<file path="src/rtl/reg_writeback.sv">
// reg_writeback: merges ALU results and RV32I loads into one registered register-file write port.
// Optional load timeout enabled by defining WB_LOAD_TIMEOUT_EN.
module reg_writeback #(
    parameter int TIMEOUT_CYCLES = 255
) (
    input  logic        clk,
    input  logic        reset,
    input  logic        alu_valid,
    input  logic [4:0]  alu_rd,
    input  logic [31:0] alu_result,
    output logic        alu_ready,
    input  logic        load_issue_valid,
    input  logic [4:0]  load_issue_rd,
    input  logic [2:0]  load_issue_funct3,
    input  logic [1:0]  load_issue_offset,
    output logic        load_issue_ready,
    input  logic        mem_read_valid,
    input  logic [31:0] mem_read_data,
    output logic [4:0]  rd_addr,
    output logic [31:0] rd_data,
    output logic        reg_write_enable,
    output logic [31:0] busy_mask,
    output logic        load_error
);
    typedef enum logic {IDLE, WAIT_MEM} state_t;
    state_t state, state_n;
    logic [4:0] ld_rd, ld_rd_n, rd_addr_n;
    logic [2:0] ld_f3, ld_f3_n;
    logic [1:0] ld_off, ld_off_n;
    logic [31:0] busy_n, rd_data_n, ld_val;
    logic [7:0] byte_v;
    logic [15:0] half_v;
    logic we_n, mem_hit, load_acc, alu_acc, timeout;

    if (TIMEOUT_CYCLES < 1 || TIMEOUT_CYCLES > 65535) begin : g_bad_timeout
        $error("TIMEOUT_CYCLES out of range 1..65535");
    end

    assign load_issue_ready = (state == IDLE) && !reset;
    assign load_acc = load_issue_valid && load_issue_ready;
    assign mem_hit = (state == WAIT_MEM) && mem_read_valid;
    // The ALU hazard check deliberately sees the pre-update busy mask.
    assign alu_ready = !reset && !mem_hit && !(alu_rd != 5'd0 && busy_mask[alu_rd]);
    assign alu_acc = alu_valid && alu_ready;
    assign byte_v = 8'(mem_read_data >> {ld_off, 3'b000});
    assign half_v = ld_off[1] ? mem_read_data[31:16] : mem_read_data[15:0];
    assign ld_val = ld_f3[1:0] == 2'b00 ? {{24{~ld_f3[2] & byte_v[7]}}, byte_v} :
                    ld_f3[1:0] == 2'b01 ? {{16{~ld_f3[2] & half_v[15]}}, half_v} : mem_read_data;

`ifdef WB_LOAD_TIMEOUT_EN
    logic [15:0] cnt, cnt_n;
    assign timeout = (state == WAIT_MEM) && !mem_read_valid && (cnt + 16'd1 == 16'(TIMEOUT_CYCLES));
    assign cnt_n = load_acc ? 16'd0 : (state == WAIT_MEM && !mem_read_valid) ? cnt + 16'd1 : cnt;
    always_ff @(posedge clk) begin
        if (reset) begin
            cnt <= 16'd0;
            load_error <= 1'b0;
        end else begin
            cnt <= cnt_n;
            load_error <= timeout;
        end
    end
`else
    assign timeout = 1'b0;
    assign load_error = 1'b0;
`endif

    always_comb begin
        state_n = state;
        ld_rd_n = ld_rd;
        ld_f3_n = ld_f3;
        ld_off_n = ld_off;
        busy_n = busy_mask;
        rd_addr_n = rd_addr;
        rd_data_n = rd_data;
        we_n = 1'b0;
        if (load_acc) begin
            state_n = WAIT_MEM;
            ld_rd_n = load_issue_rd;
            ld_f3_n = load_issue_funct3;
            ld_off_n = load_issue_offset;
            busy_n[load_issue_rd] = 1'b1;
        end
        if (mem_hit || timeout) begin
            state_n = IDLE;
            busy_n[ld_rd] = 1'b0;
        end
        if (mem_hit) begin
            rd_addr_n = ld_rd;
            rd_data_n = ld_val;
            we_n = ld_rd != 5'd0;
        end else if (alu_acc) begin
            rd_addr_n = alu_rd;
            rd_data_n = alu_result;
            we_n = alu_rd != 5'd0;
        end
        busy_n[0] = 1'b0;
    end

    always_ff @(posedge clk) begin
        if (reset) begin
            state <= IDLE;
            ld_rd <= 5'd0;
            ld_f3 <= 3'd0;
            ld_off <= 2'd0;
            busy_mask <= 32'd0;
            rd_addr <= 5'd0;
            rd_data <= 32'd0;
            reg_write_enable <= 1'b0;
        end else begin
            state <= state_n;
            ld_rd <= ld_rd_n;
            ld_f3 <= ld_f3_n;
            ld_off <= ld_off_n;
            busy_mask <= busy_n;
            rd_addr <= rd_addr_n;
            rd_data <= rd_data_n;
            reg_write_enable <= we_n;
        end
    end
endmodule

</file>
<file path="config.mk">
export PLATFORM = asap7
export DESIGN_NAME = reg_writeback
export DESIGN_NICKNAME = d
export VERILOG_FILES = /design/src/rtl/reg_writeback.sv
export SDC_FILE = /design/constraint.sdc
export NUM_CORES = 1
export LEC_CHECK = 0
export BUFFER_PORTS_ARGS = -buffer_cell BUFx2_ASAP7_75t_R
export CAP_MARGIN = 20
export CORE_ASPECT_RATIO = 2
export CORE_MARGIN = 1.5
export CORE_UTILIZATION = 30
export CORNER = BC
export CTS_CLUSTER_DIAMETER = 8
export CTS_CLUSTER_SIZE = 16
export DETAILED_ROUTE_END_ITERATION = 16
export PLACE_DENSITY_LB_ADDON = 0.3
export SLEW_MARGIN = 30
export SYNTH_ARGS = -nofsm -noshare
export SYNTH_HDL_FRONTEND = slang
export SYNTH_SLANG_ARGS = --single-unit
</file>
<file path="constraint.sdc">
# times in ps, capacitances in fF
create_clock -name clk -period 460 [get_ports clk]
set_clock_uncertainty 5 [all_clocks]
set_input_delay 23 -clock clk [delete_from_list [all_inputs] [get_ports clk]]
set_output_delay 23 -clock clk [all_outputs]
set_load 1 [all_outputs]
</file>
Word-level counts from Yosys, hierarchy flattened
Index checks and enable logic that the tools add are counted.
{"block": "totals", "reg_bits": 81, "word_cells": 57, "output_inout_bits": 73, "in_bits": 84}
{"block": "op_classes", "n_eq_ne": 1, "shift": 1, "order_cmp": 5, "mux": 17, "n_bitwise": 7, "n_reduce_logical": 17}
{"cell": "32-bit 2-to-1 mux", "n": 6}
{"cell": "32-bit AND", "n": 1}
{"cell": "32-bit NOT", "n": 1}
{"cell": "32-bit bitwise OR", "n": 1}
{"cell": "32-bit by 5-bit right shift with 8-bit output", "n": 1}
{"cell": "5-bit by 6-bit less-than comparator with 1-bit output, second input constant", "n": 3}
{"cell": "16-bit 2-to-1 mux", "n": 1}
{"cell": "1-bit demux with 5-bit select", "n": 2}
{"cell": "5-bit by 1-bit greater-or-equal comparator with 1-bit output, second input constant", "n": 2}
{"cell": "5-bit 2-to-1 mux", "n": 2}
{"cell": "5-bit nonzero test", "n": 2}
{"cell": "1-bit logical AND", "n": 9}
{"cell": "1-bit binary-select mux with 5-bit select", "n": 1}
{"cell": "1-bit 2-to-1 mux", "n": 5}
{"cell": "1-bit zero test", "n": 3}
{"cell": "1-bit AND", "n": 2}
{"cell": "2-bit by 1-bit == test with 1-bit output, second input constant", "n": 1}
{"cell": "2-bit zero test", "n": 1}
{"cell": "1-bit NOT", "n": 2}
{"cell": "2-bit nonzero test", "n": 1}
{"cell": "2-bit OR reduction", "n": 1}

Longest topological paths before layout
{"block": "depth", "depth_word": 8, "mapped_depth": 10, "ltp_nobuf": 7}

Worst setup path before layout
No wires, ideal clock.
{"block": "synth_path", "kind": "register to register", "start": "register state", "end": "register rd_data[16]", "slack_ps": 220.6, "period_less_slack_ps": 239.4, "required_ps": 440.7, "setup_ps": 14.3, "path_stages_with_launch": 10, "path_buffers": 2, "arrival_ps": 220.1, "cell_sequence": "DFFHQNx1 INVx1 AND2x2 OR4x1 AO221x1 OA31x2 BUFx6f BUFx3 AO221x1 OAI21x1"}
{"block": "synth_between", "elab_chain_len": 6, "word_cells_on_any_way": 7, "cone_classes": "mux (1); reduce/logical (6)"}
{"item": "from (decl)", "line": "26", "text": "state_t state, state_n;"}
{"item": "from (signal assigned)", "line": "111", "text": "state <= state_n;"}
{"item": "1-bit logical AND (*)", "line": "41", "text": "assign mem_hit = (state == WAIT_MEM) && mem_read_valid;"}
{"item": "1-bit zero test", "line": "43", "text": "assign alu_ready = !reset && !mem_hit && !(alu_rd != 5'd0 && busy_mask[alu_rd]);"}
{"item": "1-bit logical AND (2 in a row)", "line": "43"}
{"item": "1-bit logical AND", "line": "44", "text": "assign alu_acc = alu_valid && alu_ready;"}
{"item": "2-bit nonzero test (no line)"}
{"item": "to (signal assigned)", "line": "117", "text": "rd_data <= rd_data_n;"}
{"item": "to (decl)", "line": "20", "text": "output logic [31:0] rd_data,"}
Every way passes the cells marked *; elsewhere a longest branch is shown, timed or not.
A chain may end at the register's enable or synchronous reset.

Final worst setup path
{"block": "layout_path", "start": "register state", "end": "register reg_write_enable"}
{"block": "layout_between", "elab_chain_len": 7}
{"item": "1-bit logical AND (*)", "line": "41"}
{"item": "1-bit zero test", "line": "43"}
{"item": "1-bit logical AND (2 in a row)", "line": "43"}
{"item": "1-bit logical AND", "line": "44"}
{"item": "1-bit 2-to-1 mux", "line": "92", "text": "end else if (alu_acc) begin"}
{"item": "1-bit 2-to-1 mux (*)", "line": "88", "text": "if (mem_hit) begin"}
{"item": "to (signal assigned)", "line": "118", "text": "reg_write_enable <= we_n;"}
{"item": "to (decl)", "line": "21", "text": "output logic reg_write_enable,"}
Marks and branches as above.

==> flow_metrics.py <==
metrics = {
    "yosys": {
        "yosys.area_share.simple": 0.226,
        "synth_area_leaders": "DFFHQNx1 30%, NAND2x1 8.4%, OAI21x1 6.8%, INVx1 6.2%, OA211x2 6.2%",
        "ys_seq_area_frac": 0.296,
        "synth.distinct_cells": 27,
        "synth-seq-cells": 80,
        "syn_area_um2": 78.9,
        "yosys_warnings": 1,
        "synth_top_area_cell": "DFFHQNx1",
        "yosys.area.top_type_share": 0.296,
        "synth_compound_area_frac": 0.359,
        "synth_comb_area_leader": "compound AO/OA/AOI/OAI gates",
        "synthAdderAreaFrac": 0,
        "avgSynthCellArea_um2": 0.115,
        "synthArstFlopShare": 0,
        "netlist_instances": 686,
        "synth_flop_cell": "DFFHQNx1",
        "synth-xor-area-share": 0,
    },
    "floorplanning": {
        "die_w_um": 14.5,
        "dieArea_um2": 375,
        "start_util": 0.304,
        "coreArea_um2": 260,
        "die_y_um": 25.9,
        "rows": 84,
        "io_pins": 157,
    },
    "detailed_routing": {
        "first_pass_iters": 4,
        "wl_per_cell_um": 2.64,
        "via_per_inst": 6.78,
        "drcViolationCount": 0,
        "wl_um": 2620,
        "vias": 6708,
        "ant_nets": 0,
        "drt_iter0_drc": 213,
    },
    "sta": {
        "drv_slew": 0,
        "period_minus_slack_ps": 329,
        "worst_slew_pin_slew_ps": 178,
        "finalHoldViolCount": 0,
        "worst_slack_ps": 131,
        "fin_tns_setup_ps": 0,
        "period_share": 0.715,
        "fmax_mhz": 3040,
        "slew_headroom": 0.443,
        "setup_violations": 0,
        "hold_slack_ps": 2.15,
        "rsz0062_at_grt": "false",
    },
    "global_route": {
        "grt_pass1_vias": 6222,
        "grt_pass1_wl_um": 3720,
        "track_usage": 0.0832,
        "grt_max_degree": 61,
        "overflow": 0,
    },
    "finish": {
        "layout-drive-gt1-share": 0.392,
        "final_nets": 901,
        "final_area_um2": 94.9,
        "diodes": 0,
        "synthToLayoutAreaGrowth_pct": 20.2,
        "final_core_util": 0.365,
        "fillers": 1394,
    },
    "power": {
        "seq_power_share": 0.403,
        "ir_drop_v": 0.00209,
        "internal-power_mw": 0.512,
        "switching_power_mw": 0.221,
        "switching_share": 0.301,
        "p_leak_nw": 57.7,
        "p_comb_frac": 0.258,
        "p_clk_frac": 0.338,
        "power.density_nw_per_um2": 7720,
    },
    "setup_path": {
        "crit_fanout": 38,
        "cp.arrival_ps": 358,
        "crit_end": "reg_write_enable$_SDFF_PP0_",
        "r2r_slack_ps": 131,
        "crit_path_start": "state$_SDFFE_PP0P_",
        "worst_setup_path_end_kind": "register",
        "cp_cell_sequence": "INVx1 > AND2x2 > OR4x1 > AO221x1 > OA31x2 > NAND2x2 > AND4x1",
        "slowest_stage": "NAND2x2",
        "timing.reg2reg.worst_path_depth": 7,
        "crit_required_ps": 489,
        "cpPeakStageDelay_ps": 86,
        "crit_path_start_kind": "register",
        "r2r-end": "reg_write_enable$_SDFF_PP0_",
        "r2r_start": "state$_SDFFE_PP0P_",
        "critical_path_class": "reg2reg",
    },
    "clocking": {
        "cts_made_buffers": 9,
        "post-cts-setup-buffers": 0,
        "root_buffer": "BUFx8",
        "ctsLongestPathBuffers": 2,
        "htreeDepth": 3,
        "cts_resized": 0,
        "clk_pin_slew_ps": 14,
        "cts_tree": "done",
        "cts_sinks": 80,
        "clk-insertion-delay-late_ps": 44,
    },
    "placement": {
        "io_buffer_count": 154,
        "gp_congestion": 0.544,
        "dpl_cell_area_um2": 91.1,
        "dp_hpwl_um": 2040,
        "place_ws_ps": 96.6,
    },
    "worst_hold_path": {
        "hold_path.class": "in2reg",
    },
    "run_status": {
        "status": "finished, final reports clean",
    },
    "job": {
        "max_cap_viol_count": 0,
    },
}
power groups by stage:
stage	Clock, mW	Sequential (mW)	Combinational (mW)
2_1_floorplan	0	0.300	0.145
3_3_place_gp	0	0.304	0.186
3_5_place_dp	0	0.304	0.187
4_1_cts	0.250	0.296	0.190
5_1_grt	0.258	0.296	0.198
6_report	0.248	0.296	0.189
cells by family after synthesis:
family	count (synthesis)
AO/OA/AOI/OAI	238
other	1
flip-flops	80
buffers and inverters	168
AND/OR/NAND/NOR	199
critical path, delay by kind of cell (launching register included):
family | cells | cell delay (ps)
AO/OA/AOI/OAI | 2 | 78
flip-flops | 1 | 42
buffers and inverters | 1 | 17
AND/OR/NAND/NOR | 4 | 171
cells in the final DEF, fill, tap and decap left out, types with 18 or more instances in the layout:
master	count
NAND2x1	76
BUFx2	171
INVx1	111
AO221x1	28
OA211x2	42
AO21x1	54
OAI21x1	46
AOI211x1	27
OR2x2	27
OR3x1	31
DFFHQNx1	80
AND2x2	21
OA21x2	37
AND3x1	18
what timing repair did:
action / in CTS / in global routing
hold buffers: 12 / 3
hold endpoints to repair: 12 / 3
setup endpoints to repair: 0 / 0
cell type report:
| cell class | count | area [um^2] | area share |
|---|---|---|---|
| Inverter | 113 | 4.97 | 0.0524 |
| Clock buffer | 13 | 2.39 | 0.0252 |
| Timing Repair Buffer | 174 | 12.8 | 0.134 |
| Tie cell | 2 | 0.0875 | 0.000922 |
| Sequential cell | 80 | 23.3 | 0.246 |
| Clock inverter | 3 | 0.248 | 0.00261 |
| Multi-Input combinational cell | 437 | 46.2 | 0.487 |
| Tap cell | 168 | 4.90 | 0.0516 |
flip-flops by register name, indices dropped and copies added, names as in the netlist:
| signal | flops |
|---|---|
| ld_rd | 5 |
| state | 1 |
| ld_off | 2 |
| rd_addr | 5 |
| ld_f3 | 3 |
| busy_mask | 31 |
| reg_write_enable | 1 |
| rd_data | 32 |
metal layers:
layer  global-route usage  wire (um)
M2                  0.144        825
M3                  0.188       1400
M5                 0.0401        155
M7                      0          0
M4                 0.0302        231
M6                      0          0
through the flow:
stage / cells / power, mW
after floorplan: 687 / 0.445
after global placement: 959 / 0.490
after detailed placement: 959 / 0.491
after CTS: 987 / 0.736
after global routing: 990 / 0.753
final: 990 / 0.733
worst min path at each step:
| stage | startpoint | slack (ps) | cells past startpoint | to |
|---|---|---|---|---|
| final | alu_result[28] | 2 | 4 | rd_data[28]$_SDFFE_PP0P_ |
| after global routing | alu_result[25] | -0.07 | 4 | rd_data[25]$_SDFFE_PP0P_ |
| after CTS | alu_result[22] | 0.2 | 4 | rd_data[22]$_SDFFE_PP0P_ |
| after detailed placement | load_issue_offset[1] | 36 | 2 | ld_off[1]$_SDFFE_PP0P_ |
| after global placement | load_issue_offset[1] | 36 | 2 | ld_off[1]$_SDFFE_PP0P_ |
| after floorplan | load_issue_funct3[0] | 24 | 1 | ld_f3[0]$_SDFFE_PP0P_ |
synthesized netlist by cell type (27+ instances only):
cell type  number
OR2x2          27
OR3x1          31
OAI21x1        46
OA21x2         37
OA211x2        42
INVx1         112
NAND2x1        76
AO21x1         54
DFFHQNx1       80
BUFx2          49
AO221x1        28
AOI211x1       27
No activity file was read; power rests on OpenSTA's default activity.
